<file path="config.mk">
export PLATFORM = ihp-sg13g2
export DESIGN_NAME = intr_edge_ctrl
export DESIGN_NICKNAME = d
export VERILOG_FILES = /design/src/rtl/intr_pkg.sv /design/src/rtl/intr_edge_chan.sv /design/src/rtl/intr_edge_ctrl.sv
export SDC_FILE = /design/constraint.sdc
export NUM_CORES = 1
export LEC_CHECK = 0
export BUFFER_PORTS_ARGS = -buffer_cell sg13g2_buf_2
export CAP_MARGIN = 15
export CORE_AREA = 20 20 83 86
export CTS_CLUSTER_SIZE = 7
export DETAILED_ROUTE_END_ITERATION = 12
export DIE_AREA = 0 0 103 106
export GPL_ROUTABILITY_DRIVEN = 0
export GPL_TIMING_DRIVEN = 1
export PLACE_DENSITY_LB_ADDON = 0.12
export SKIP_LAST_GASP = 1
export SYNTH_ARGS = -nofsm -noshare
export SYNTH_HDL_FRONTEND = slang
export SYNTH_SLANG_ARGS = --single-unit
</file>
<file path="constraint.sdc">
create_clock -name clk -period 0.9 [get_ports clk]
set_input_delay 0.045 -clock clk [delete_from_list [all_inputs] [get_ports clk]]
set_output_delay 0.045 -clock clk [all_outputs]
set_load 0.02 [all_outputs]
</file>
<file path="src/rtl/intr_pkg.sv">
// Shared mode encodings and edge-select helper for the interrupt edge controller.
package intr_pkg;

  typedef enum logic [1:0] {
    ModeLevel = 2'b00,
    ModeRise  = 2'b01,
    ModeFall  = 2'b10,
    ModeBoth  = 2'b11
  } intr_mode_e;

  function automatic logic edge_hit(input intr_mode_e mode, input logic s, input logic p);
    logic hit;
    case (mode)
      ModeRise: hit = s & ~p;
      ModeFall: hit = ~s & p;
      ModeBoth: hit = s ^ p;
      default:  hit = 1'b0;
    endcase
    return hit;
  endfunction

endpackage

</file>
<file path="src/rtl/intr_edge_chan.sv">
// One interrupt channel: synchronizer, history flop, event detect and sticky pending bit.
module intr_edge_chan
  import intr_pkg::*;
#(
  parameter int unsigned SYNC_STAGE = 2
) (
  input  logic       clk,
  input  logic       resetn,
  input  logic       raw_intr,
  input  logic [1:0] mode,
  input  logic       detect_en,
  input  logic       clear,
  output logic       pending
);

  (* ASYNC_REG = "TRUE" *) logic [SYNC_STAGE-1:0] sync_q;
  logic [SYNC_STAGE-1:0] sync_d;
  logic                  s;
  logic                  p_q, p_d;
  logic                  pending_q, pending_d;
  logic                  evt;
  intr_mode_e            mode_e;

  assign mode_e  = intr_mode_e'(mode);
  assign s       = sync_q[SYNC_STAGE-1];
  assign pending = pending_q;

  always_comb begin
    sync_d = {sync_q[SYNC_STAGE-2:0], raw_intr};
    p_d    = s;
    evt    = detect_en & edge_hit(mode_e, s, p_q);
    // An event in the same cycle as a clear wins, so no event is ever dropped.
    if (mode_e == ModeLevel) begin
      pending_d = s;
    end else begin
      pending_d = (pending_q & ~clear) | evt;
    end
  end

  always_ff @(posedge clk or negedge resetn) begin
    if (!resetn) begin
      sync_q    <= '0;
      p_q       <= 1'b0;
      pending_q <= 1'b0;
    end else begin
      sync_q    <= sync_d;
      p_q       <= p_d;
      pending_q <= pending_d;
    end
  end

endmodule

</file>
<file path="src/rtl/intr_edge_ctrl.sv">
// Multi-channel interrupt edge/level controller with masked level output and retriggerable pulse.
module intr_edge_ctrl
  import intr_pkg::*;
#(
  parameter int unsigned INTR_WIDTH  = 1,
  parameter int unsigned SYNC_STAGE  = 2,
  parameter int unsigned PULSE_WIDTH = 4
) (
  input  logic                    clk,
  input  logic                    resetn,
  input  logic [INTR_WIDTH-1:0]   raw_intr,
  input  logic [2*INTR_WIDTH-1:0] mode,
  input  logic [INTR_WIDTH-1:0]   mask,
  input  logic [INTR_WIDTH-1:0]   clear,
  output logic [INTR_WIDTH-1:0]   pending,
  output logic                    intr_level,
  output logic                    intr_pulse
);

  localparam int unsigned CntW  = $clog2(PULSE_WIDTH + 1);
  localparam int unsigned WarmW = $clog2(SYNC_STAGE + 2);

  logic [WarmW-1:0]      warm_q, warm_d;
  logic                  detect_en;
  logic [INTR_WIDTH-1:0] masked;
  logic [INTR_WIDTH-1:0] masked_q, masked_d;
  logic                  level_q, level_d;
  logic [CntW-1:0]       cnt_q, cnt_d;

  // Hold off edge detection until the synchronizers and history flops hold real input data.
  assign detect_en = (warm_q == '0);

  for (genvar i = 0; i < INTR_WIDTH; i++) begin : g_chan
    intr_edge_chan #(
      .SYNC_STAGE(SYNC_STAGE)
    ) u_chan (
      .clk      (clk),
      .resetn   (resetn),
      .raw_intr (raw_intr[i]),
      .mode     (mode[2*i +: 2]),
      .detect_en(detect_en),
      .clear    (clear[i]),
      .pending  (pending[i])
    );
  end

  always_comb begin
    masked   = pending & mask;
    masked_d = masked;
    level_d  = |masked;
    warm_d   = (warm_q != '0) ? warm_q - 1'b1 : warm_q;
    if (|(masked & ~masked_q)) begin
      cnt_d = CntW'(PULSE_WIDTH);
    end else if (cnt_q != '0) begin
      cnt_d = cnt_q - 1'b1;
    end else begin
      cnt_d = cnt_q;
    end
  end

  always_ff @(posedge clk or negedge resetn) begin
    if (!resetn) begin
      warm_q   <= WarmW'(SYNC_STAGE + 1);
      masked_q <= '0;
      level_q  <= 1'b0;
      cnt_q    <= '0;
    end else begin
      warm_q   <= warm_d;
      masked_q <= masked_d;
      level_q  <= level_d;
      cnt_q    <= cnt_d;
    end
  end

  assign intr_level = level_q;
  assign intr_pulse = (cnt_q != '0);

endmodule

</file>
==> Word-level counts from Yosys, hierarchy flattened <==
Index checks and enable logic that the tools add are counted.
{ "totals": {"reg_bits": 10, "inputBits": 7, "elab_cells": 32} }
{ "op_classes": {"add_sub_neg": 2, "n_eq_ne": 3, "n_mux": 4, "n_bitwise": 12, "n_reduce_logical": 5} }
{ "op_table": {"columns": ["operator", "count"], "rows": [
  ["1-bit AND", 6],
  ["3-bit 2-to-1 mux", 2],
  ["2-bit == test, second input constant", 2],
  ["2-bit logical NOT", 2],
  ["1-bit NOT", 4],
  ["2-bit nonzero test", 2],
  ["1-bit one-hot mux with 3 select lines", 1],
  ["3-bit nonzero test", 1],
  ["3-bit by 1-bit subtractor with 3-bit output, second input constant", 1],
  ["2-bit by 1-bit == test with 1-bit output, second input constant", 1],
  ["2-bit by 1-bit subtractor with 2-bit output, second input constant", 1],
  ["1-bit 2-to-1 mux", 1],
  ["1-bit bitwise OR", 1],
  ["1-bit bitwise XOR", 1]
]} }

==> Depth between registers and ports, before layout <==
Gate-level depths: netlist of run 1.
{ "logic_depth": {"word_depth": 6, "depth_mapped": 3, "mapped_depth_nobuf": 3} }

==> Modules after synthesis <==
Synthesis of run 1 repeated with hierarchy kept, for this count alone.
{ "hier_totals": {"cells_unflattened": 34, "hier_area_um2": 727.6} }
{ "modules_own_cells": {"columns": ["mod", "instances", "cells_each", "area_per_inst_um2", "seq_area_each_um2"], "rows": [
  ["intr_edge_ctrl", 1, 21, 442.7, 293.9],
  ["intr_edge_chan", 1, 13, 284.9, 196.0]
]} }

==> Worst setup path after synthesis of run 1 <==
OpenSTA, ideal clock, no wires.
{ "synth_path": {"path_kind": "flip-flop to flip-flop", "start": "reg g_chan[0].u_chan.pending_q", "end": "reg cnt_q[0]", "setup_time_ns": 0.124, "arrival_ns": 0.440, "slack_ns": 0.337, "stages_incl_launch_ff": 4, "n_path_buf": 0, "path_cell_list": "dfrbpq_1 nand2_1 nor2_1 nor3_1"} }
{ "synth_via": {"elab_chain_cells": 3} }
{ "synth_rtl": {"columns": ["element", "line_no", "source"], "rows": [
  ["start, declared", "intr_edge_chan.sv:20", "logic pending_q, pending_d;"],
  ["start signal, assigned", "intr_edge_chan.sv:48", "pending_q <= pending_d;"],
  ["1-bit AND (*)", "intr_edge_ctrl.sv:48", "masked = pending & mask;"],
  ["1-bit AND (*)", "intr_edge_ctrl.sv:52", "if (|(masked & ~masked_q)) begin"],
  ["3-bit 2-to-1 mux / 2-bit nonzero test (equally long branches)", null, null],
  ["end signal, assigned", "intr_edge_ctrl.sv:71", "cnt_q <= cnt_d;"],
  ["end, declared", "intr_edge_ctrl.sv:28", "logic [CntW-1:0] cnt_q, cnt_d;"]
]} }
Every way passes the cells marked *; elsewhere a longest branch is shown, timed or not.
A chain may end at the register's enable or synchronous reset.

==> Worst setup path after layout of run 1 <==
{ "layout_path": {"start": "reg cnt_q[0]", "end": "out intr_pulse"} }
{ "layout_via": {"elab_chain_cells": 1} }
{ "layout_rtl": {"columns": ["element", "line_no", "source"], "rows": [
  ["3-bit nonzero test", "intr_edge_ctrl.sv:76", "assign intr_pulse = (cnt_q != '0);"],
  ["end, declared", "intr_edge_ctrl.sv:17", "output logic intr_pulse"]
]} }
Every way passes these cells.

==> impl_metrics.csv, run 1 <==
group,metric,value,unit
grt,antenna_found_initial,0,
detailed_routing,viasPerCell,5.66,
clocking,cts_root_buffer,"buf_2",
grt,track_usage,1.62,%
grt,grt_pass1_wl,1.71,mm
run_status,status,"complete, no violations",
clocking,postCtsSetupRepairBufs,0,
detailed_routing,wl_metal3,526,um
clocking,cts_resized,0,
die,die_x,103,um
timing,max_freq,1390,MHz
synth,synth_top_area_share,71.6,%
timing,slew_headroom,94.5,%
die,die_h,106,um
timing,skew,0.00226,ns
timing,fin_crit,0.721,ns
synth,synthCells,33,
detailed_routing,wl_per_cell,23.6,um
die,core,3770,um^2
worst_setup_path,cp_max_fo,5,
synth,yosys-top-cells-area,"dfrbpq_1 72%, nand4_1 4.8%, nand2_1 4.2%",
clocking,hold_buffers,1,
worst_setup_path,critPathRequiredTime,0.85,ns
grt,grtUsagemetal2,3.68,%
synth,avgSynthCellArea,20.7,um^2
timing,setup_violations,0,
detailed_routing,drt_wl_total,1.11,mm
clocking,clock_sinks,10,
timing,hold_viol,0,
final_layout,antenna_cells,0,
worst_setup_path,arrival,0.68,ns
synth,netlist_area,684,um^2
final_layout,fillers,267,
die,start_util,18.1,%
worst_setup_path,rrSetupSlack,0.30,ns
detailed_routing,dr.pass1.iters,2,
worst_setup_path,reg2regPathDepth,3,
grt,grt_use_metal3,2.90,%
detailed_routing,drtIter0Drc,6,
timing,tns,0,ns
worst_setup_path,r2r-start,"warm_q[1]",
synth,yosys-top-cells-count,"10 x dfrbpq_1, 4 x nand2_1, 3 x nand4_1, 3 x nor2_1, 3 x o21ai_1",
die,die-area,10900,um^2
placed_design,port_buffers,9,
clocking,clkTransAtPathRegs,0.06,ns
die,tap_cells,0,
worst_setup_path,cp_slowest_cell,"dfrbpq_1",
timing,worst_slew_pin_slew,0.137,ns
grt,gr-usage-metal4,0,%
detailed_routing,num_vias,266,
worst_setup_path,crit_chain,"nor3_1 -> inv_1 -> buf_2",
grt,grt.busiest_layer,"Metal2",
timing,post-route-period-util,80.2,%
clocking,clock_latency,0.16,ns
clocking,clk_path_buf_depth,2,
pwr,vdd_drop_max,3340,uV
timing,drv_fanout,0,
final_layout,nNetsFinal,56,
synth,synth_top_area_cell,"dfrbpq_1",
synth,synth-main-ff-cell,"dfrbpq_1",
placed_design,dp_hpwl,891,um
synth,ys_ff_latch,10,
detailed_routing,drt-metal2-wl,583,um
final_layout,drive_above_1_share,27.7,%
clocking,numCtsBuffers,3,
worst_setup_path,worstSetupPathType,"flip-flop to output port",
synth,yosys_warnings,1,
die,ioPinCount,10,
run,maxCapViolCount,0,
synth,synth.net_count,40,
worst_setup_path,crit_path_end_kind,"output port",
final_layout,syn_to_final_growth,19.6,%
timing,finalMaxSlewViolations,0,
grt,grt_overflow,0,
final_layout,utilization,21.7,%
detailed_routing,post-route-drc-count,0,
detailed_routing,wl_metal4,0,um
synth,yosysMostFrequentCell,"dfrbpq_1",
worst_setup_path,r2r-end,"g_chan[0].u_chan.pending",
die,num_rows,16,
grt,grt_max_degree,9,
clocking,ctsHtreeMaxLevel,1,
pwr,leakage,0.187,uW
synth,synth_cell_types,11,
worst_setup_path,cpPeakStageDelay,0.22,ns
timing,rsz0062_at_grt,"no",
pwr,p_total,1020,uW
detailed_routing,postRouteAntennaNets,0,
synth,ys_seq_area_share,71.6,%
clocking,cts_tree,"built",
min_path,min_path_type,"input pin to async pin",
pwr,p_per_area,1240,nW/um^2
worst_setup_path,start_kind,"flip-flop",
grt,grt_pass1_vias,282,
power by group:
| group | total, uW | internal, uW | switching (uW) |
|---|---|---|---|
| combinational | 145 | 66.4 | 78.6 |
| sequential | 717 | 677 | 40.3 |
| clock | 153 | 66.3 | 86.9 |
| total | 1020 | 809 | 206 |
how the worst max path moves through the flow:
stage                              from                        to  slack (ns)  cells after the start
2_1_floorplan  g_chan[0].u_chan.pending                  cnt_q[0]        0.34                      3
3_3_place_gp                  warm_q[1]  g_chan[0].u_chan.pending        0.32                      3
3_5_place_dp                  warm_q[1]  g_chan[0].u_chan.pending        0.31                      3
4_1_cts                        cnt_q[0]                intr_pulse        0.16                      3
5_1_grt                        cnt_q[0]                intr_pulse        0.09                      3
6_report                       cnt_q[0]                intr_pulse        0.18                      3
sequential cells by signal (all words and copies together), names as in the netlist:
signal and cells:
g_chan.u_chan.p_q 1, cnt_q 3, warm_q 2, g_chan.u_chan.pending 1, masked_q 1, g_chan.u_chan.sync_q 2
kinds of logic after synthesis:
family          Yosys count  synth area share, %
compound gates            4                 5.31
simple gates             17                 21.5
buf+inv                   2                 1.59
flops                    10                 71.6
layout make-up:
cell class,count,area [um^2],share of cell area (%)
Sequential cell,10,490,59.9
Multi-Input combinational cell,21,183,22.4
Timing Repair Buffer,11,107,13.1
Clock buffer,3,27.2,3.33
Inverter,2,10.9,1.33
critical path: cells and delay by family (launching register included):
kind | cells | cell delay (ns)
DFF | 1 | 0.22
buffers and inverters | 2 | 0.15
and+or+nand+nor | 1 | 0.15
placed cells by master (no fill, tap or decap):
master and n:
buf_2 13, dfrbpq_1 10, nand2_1 4, nand4_1 3
o21ai_1 3, nor2_1 3, inv_1 2, nor3_1 2
or2_1 2, nor2b_1 2, nand2b_1 1, a21oi_1 1
dlygate4sd3_1 1
metrics by stage:
| stage | area (um^2) | instances | setup slack [ns] | hold slack [ns] |
|---|---|---|---|---|
| 6_report | 818 | 47 | 0.179 | 0.0629 |
| 5_1_grt | 818 | 47 | 0.0932 | 0.0476 |
| 4_1_cts | 818 | 47 | 0.164 | 0.0591 |
| 3_5_place_dp | 775 | 43 | 0.311 | 0.137 |
| 3_3_place_gp | 775 | 43 | 0.323 | 0.137 |
| 2_1_floorplan | 684 | 33 | 0.337 | 0.0772 |
per-layer routing:
layer   vias up  share of wire (%)
Metal1      148                  -
Metal2      118                 53
Metal5        -                  0
Metal3        0                 47
Metal4        0                  0
Power figures use the tool's default switching activity.
==> run 2: changes to the inputs <==
Clock period 0.9 ns to 0.8 ns, I/O delays scaled along.
==> run 2 against run 1 <==
Sequential cell count is the same. Setup slack worse by 0.049 ns. Non-clock buffer count unchanged. Clock-buffer cell count did not move. Sequential share of layout area is 0.53 points lower. Worst hold slack got worse by 0.0016 ns. Power grew 13%. Wire length shrank 5.9%. Die area stayed put. Clock power rose by 12%. Register-to-register slack got worse by 0.09 ns. Critical endpoint unchanged.
==> impl_metrics.csv, run 2 (synthesis gave the netlist of run 1 again) <==
group,metric,value,unit
final_layout,utilization,21.9,%
pwr,vdd_drop_max,2440,uV
final_layout,antenna_cells,0,
final_layout,final_cells,47,
final_layout,layout_common_cells,"13 x buf_2, 10 x dfrbpq_1, 4 x nand2_1",
pwr,leakage,0.185,uW
final_layout,design_area,826,um^2
die,core,3770,um^2
run_status,status,"complete, no violations",
die,start_util,18.1,%
placed_design,place_area,775,um^2
clocking,cts_tree,"built",
timing,finalMaxSlewViolations,0,
detailed_routing,num_vias,253,
clocking,numCtsBuffers,3,
die,tap_cells,0,
final_layout,regMostFlops,"cnt_q",
grt,grt_max_degree,9,
final_layout,largest_reg_flops,3,
final_layout,nNetsFinal,56,
clocking,cts_root_buffer,"buf_2",
detailed_routing,postRouteAntennaNets,0,
timing,fin_crit,0.670,ns
timing,max_freq,1490,MHz
grt,grt_pass1_vias,267,
worst_setup_path,crit_path_end_kind,"output port",
timing,worst_slew_pin_slew,0.116,ns
worst_setup_path,reg2regPathDepth,3,
timing,post-route-period-util,83.8,%
min_path,min_path_type,"input pin to async pin",
final_layout,top_regs,"cnt_q x3, g_chan.u_chan.sync_q x2, warm_q x2",
worst_setup_path,worstSetupPathType,"flip-flop to output port",
worst_setup_path,critPathRequiredTime,0.76,ns
detailed_routing,dr.pass1.iters,3,
final_layout,syn_to_final_growth,20.7,%
detailed_routing,post-route-drc-count,0,
timing,rsz0062_at_grt,"no",
grt,track_usage,1.53,%
final_layout,fillers,279,
run,maxCapViolCount,0,
final_layout,mostFrequentLayoutCell,"buf_2",
worst_setup_path,crit_path_end,"intr_pulse",
worst_setup_path,cp_max_fo,5,
die,die_x,103,um
placed_design,dp_hpwl,866,um
clocking,clock_latency,0.15,ns
timing,hold_viol,0,
worst_setup_path,arrival,0.63,ns
placed_design,port_buffers,9,
timing,skew,0.000512,ns
worst_setup_path,crit_start,"cnt_q[0]",
detailed_routing,viasPerCell,5.38,
detailed_routing,wl_per_cell,22.2,um
die,die-area,10900,um^2
timing,tns,0,ns
worst_setup_path,r2r-start,"warm_q[1]",
worst_setup_path,rrSetupSlack,0.21,ns
grt,grt_overflow,0,
timing,drv_fanout,0,
grt,antenna_found_initial,0,
worst_setup_path,start_kind,"flip-flop",
clocking,clkTransAtPathRegs,0.06,ns
grt,grt_pass1_wl,1.63,mm
clocking,clock_sinks,10,
detailed_routing,drtIter0Drc,9,
die,ioPinCount,10,
die,die_h,106,um
worst_setup_path,r2r-end,"g_chan[0].u_chan.pending",
timing,slew_headroom,95.4,%
clocking,clk_path_buf_depth,2,
die,num_rows,16,
placed_design,placedCellCount,43,
detailed_routing,drt_wl_total,1.04,mm
timing,setup_violations,0,
pwr,p_per_area,1390,nW/um^2
clocking,ctsHtreeMaxLevel,1,
final_layout,drive_above_1_share,29.8,%
==> run 2: cell count changes in the layout (fill, tap and decap cells not counted) <==
cell and delta:
nor3_1 -1, nor3_2 +1
==> run 2: worst min-delay path by stage <==
| stage | from | endpoint | slack, ns | depth (start not counted) |
|---|---|---|---|---|
| after global routing | resetn | g_chan[0].u_chan.sync_q[0] | 0.05 | 1 |
| after detailed placement | raw_intr | g_chan[0].u_chan.sync_q[0] | 0.13 | 1 |
| final | resetn | g_chan[0].u_chan.sync_q[0] | 0.06 | 1 |
| after global placement | raw_intr | g_chan[0].u_chan.sync_q[0] | 0.13 | 1 |
| after CTS | resetn | g_chan[0].u_chan.sync_q[0] | 0.06 | 1 |
| after floorplan | raw_intr | g_chan[0].u_chan.sync_q[0] | 0.07 | 0 |
==> run 2: critical path: stages, from the launching register on <==
cell and delay [ns]:
dfrbpq_1 0.22, nor3_2 0.11, inv_1 0.04, buf_2 0.09
==> run 2: final cells by class <==
cell class | count | area (um^2) | area share, %
clock buffer | 3 | 27.2 | 3.30
inverter | 2 | 10.9 | 1.32
multi-input combinational | 21 | 191 | 23.1
sequential | 10 | 490 | 59.3
timing repair buffer | 11 | 107 | 13.0
==> run 2: routing by layer <==
layer | up-vias | global-route usage, % | wire [um]
Metal1 | 147 | - | -
Metal2 | 106 | 3.22 | 543
Metal3 | 0 | 2.93 | 500
Metal4 | 0 | 0 | 0
Metal5 | - | 0 | 0
==> run 2: what timing repair did <==
item                       in CTS  in global routing
setup endpoints to repair       0                  1
gates resized for setup         0                  1
setup buffers                   0                  0
hold endpoints to repair        1                  0
hold buffers                    1                  0
==> run 2: power by group <==
part / internal, uW / total (uW) / switching, uW
logic: 80.2 / 164 / 84.1
clock network: 74.5 / 172 / 96.9
registers: 762 / 812 / 50.8
==> run 2: metrics by stage <==
stage	power, uW	hold slack [ns]	setup WS, ns
after floorplan	903	0.0722	0.237
after global placement	985	0.132	0.220
after detailed placement	980	0.132	0.231
after CTS	1150	0.0573	0.0683
after global routing	1210	0.0462	0.0477
final	1150	0.0613	0.130
==> run 3: changes to the inputs <==
Settings changed: ABC_AREA set to 1.
==> run 3 against run 2 <==
Cell count grew 11%. Setup slack gained 0.018 ns. Area after synthesis grew 7.2%. Utilization grew 1.1 points. Register-to-register slack about the same. First-iteration DRC count up 44%. Sequential cell count unchanged. Sequential power down 1%. Non-clock buffer count is the same. Critical path type unchanged. Critical path depth is the same. Worst hold slack lost 0.013 ns. Power grew 2.1%.
==> impl_metrics.csv, run 3 <==
group,metric,value,unit
run_status,status,"complete, no violations",
die,die-area,10900,um^2
timing,drv_fanout,0,
final_layout,largest_reg_flops,3,
final_layout,top_regs,"cnt_q x3, g_chan.u_chan.sync_q x2, warm_q x2",
worst_setup_path,cp_slowest_cell,"dfrbpq_1",
timing,setup_violations,0,
detailed_routing,drt-metal2-wl,420,um
detailed_routing,wl_per_cell,19.8,um
worst_setup_path,crit_family,"flip-flops",
detailed_routing,drtIter0Drc,13,
timing,skew,0.00515,ns
synth,yosys-top-cells-area,"dfrbpq_1 67%, nand2_2 8.9%, nand2_1 4.0%",
detailed_routing,post-route-drc-count,0,
run,maxCapViolCount,0,
timing,slew_headroom,95.5,%
worst_setup_path,crit_path_end_kind,"output port",
placed_design,port_buffers,9,
synth,yosysMostFrequentCell,"dfrbpq_1",
pwr,p_per_area,1350,nW/um^2
clocking,cts_resized,0,
grt,grt_overflow,0,
grt,grt_pass1_wl,1.84,mm
worst_setup_path,r2r-start,"g_chan[0].u_chan.sync_q[1]",
worst_setup_path,cp_max_fo,2,
detailed_routing,drt_wl_total,1.03,mm
clocking,clock_sinks,10,
clocking,clk_path_buf_depth,2,
synth,netlist_area,733,um^2
timing,hold_viol,0,
synth,synth_top_area_share,66.8,%
die,start_util,19.4,%
worst_setup_path,reg2regPathDepth,4,
die,die_x,103,um
synth,ys_seq_area_share,66.8,%
synth,ys_ff_latch,10,
final_layout,nNetsFinal,61,
timing,post-route-period-util,81.6,%
worst_setup_path,worstSetupPathType,"flip-flop to output port",
final_layout,syn_to_final_growth,18.1,%
clocking,clock_latency,0.16,ns
clocking,postCtsSetupRepairBufs,0,
synth,yosys-top-cells-count,"10 x dfrbpq_1, 6 x nand2_2, 5 x inv_1, 4 x nand2_1, 3 x nor2_1",
die,num_rows,16,
final_layout,regMostFlops,"cnt_q",
worst_setup_path,critPathRequiredTime,0.76,ns
placed_design,dp_hpwl,831,um
timing,holdWs,0.0484,ns
detailed_routing,top_layer_used,"Metal3",
die,die_h,106,um
synth,synth_top_area_cell,"dfrbpq_1",
timing,worst_slew_pin_slew,0.113,ns
clocking,clkTransAtPathRegs,0.06,ns
grt,track_usage,1.67,%
worst_setup_path,critical_path_depth,3,
worst_setup_path,critical_path_buf_inv_count,1,
synth,synth_cell_types,13,
grt,grt_pass1_vias,327,
detailed_routing,wl_metal4,0,um
worst_setup_path,crit_start,"cnt_q[1]",
die,core,3770,um^2
clocking,numCtsBuffers,3,
worst_setup_path,cpPeakStageDelay,0.21,ns
min_path,min_path_type,"input pin to flip-flop",
synth,avgSynthCellArea,19.3,um^2
worst_setup_path,r2r-end,"g_chan[0].u_chan.pending",
timing,finalMaxSlewViolations,0,
final_layout,mostFrequentLayoutCell,"buf_2",
timing,fin_crit,0.653,ns
worst_setup_path,crit_chain,"nor2_2 -> nand2_2 -> buf_2",
final_layout,antenna_cells,0,
die,tap_cells,0,
synth,synth.net_count,45,
grt,grt_max_degree,9,
worst_setup_path,rrSetupSlack,0.22,ns
synth,synth-main-ff-cell,"dfrbpq_1",
die,ioPinCount,10,
detailed_routing,viasPerCell,5.21,
final_layout,layout_common_cells,"12 x buf_2, 10 x dfrbpq_1, 6 x nand2_2, 5 x inv_1, 4 x nand2_1",
detailed_routing,wl_metal3,608,um
detailed_routing,dr.pass1.iters,2,
detailed_routing,postRouteAntennaNets,0,
worst_setup_path,start_kind,"flip-flop",
pwr,leakage,0.184,uW
grt,antenna_found_initial,0,
clocking,cts_tree,"built",
final_layout,fillers,270,
clocking,ctsHtreeMaxLevel,1,
worst_setup_path,crit_path_end,"intr_pulse",
timing,tns,0,ns
timing,rsz0062_at_grt,"no",
synth,yosys_warnings,1,
detailed_routing,num_vias,271,
timing,max_freq,1530,MHz
final_layout,drive_above_1_share,42.3,%
clocking,hold_buffers,1,
synth,synthCells,38,
worst_setup_path,arrival,0.61,ns
final_layout,utilization,22.9,%
clocking,cts_root_buffer,"buf_2",
pwr,vdd_drop_max,3400,uV
[run 3: cell count changes in the layout (fill, tap and decap cells not counted), moves of 2 or more]
cell / delta
or2_1: -2
nor2b_1: -2
o21ai_1: -2
inv_1: +3
nand4_1: -3
nand2_2: +6
inv_2: +2
[run 3: cell families after synthesis]
group                     share of synthesized area, %
AOI/OAI and AO/OA                                 3.71
xor gates and xnor gates                          1.98
buffers and inverters                             5.69
DFF                                               66.8
and+or+nand+nor                                   21.8
[run 3: where the power goes]
group          internal, uW  switching [uW]  total [uW]
Clock                  74.6             101         176
Combinational          90.2             106         196
Sequential              766            33.9         800
Total                   931             241        1170
[run 3: cell type report]
class / count / area, um^2 / area share, %
flip-flops and latches: 10 / 490 / 56.6
multi-input cells: 21 / 201 / 23.3
repair buffers: 11 / 105 / 12.2
inverters: 7 / 41.7 / 4.82
clock buffers: 3 / 27.2 / 3.14
[run 3: stage by stage]
step	setup WS (ns)	power, uW	cell area [um^2]	instances
after global placement	0.244	1010	822	48
after CTS	0.136	1190	865	52
after detailed placement	0.232	1010	822	48
after global routing	0.0987	1230	865	52
after floorplan	0.233	939	733	38
final	0.147	1170	865	52
[run 3: worst min-delay path by stage]
stage | start | end | slack, ns | cells past startpoint
CTS | mask | masked_q | 0.05 | 3
global route | mask | masked_q | 0.04 | 3
detailed placement | raw_intr | g_chan[0].u_chan.sync_q[0] | 0.13 | 1
global placement | raw_intr | g_chan[0].u_chan.sync_q[0] | 0.13 | 1
floorplan | raw_intr | g_chan[0].u_chan.sync_q[0] | 0.07 | 0
finish | mask | masked_q | 0.05 | 3
[run 3: worst register-to-register path: stages, from the launching register on]
cell	delay, ns
dfrbpq_1	0.22
inv_1	0.05
nand2_2	0.03
nand3_1	0.07
a21oi_1	0.07
[run 3: per-layer routing]
| layer | track usage, % | vias to the layer above |
|---|---|---|
| Metal4 | 0 | 0 |
| Metal1 | - | 150 |
| Metal3 | 3.32 | 0 |
| Metal2 | 3.31 | 121 |
| Metal5 | 0 | - |
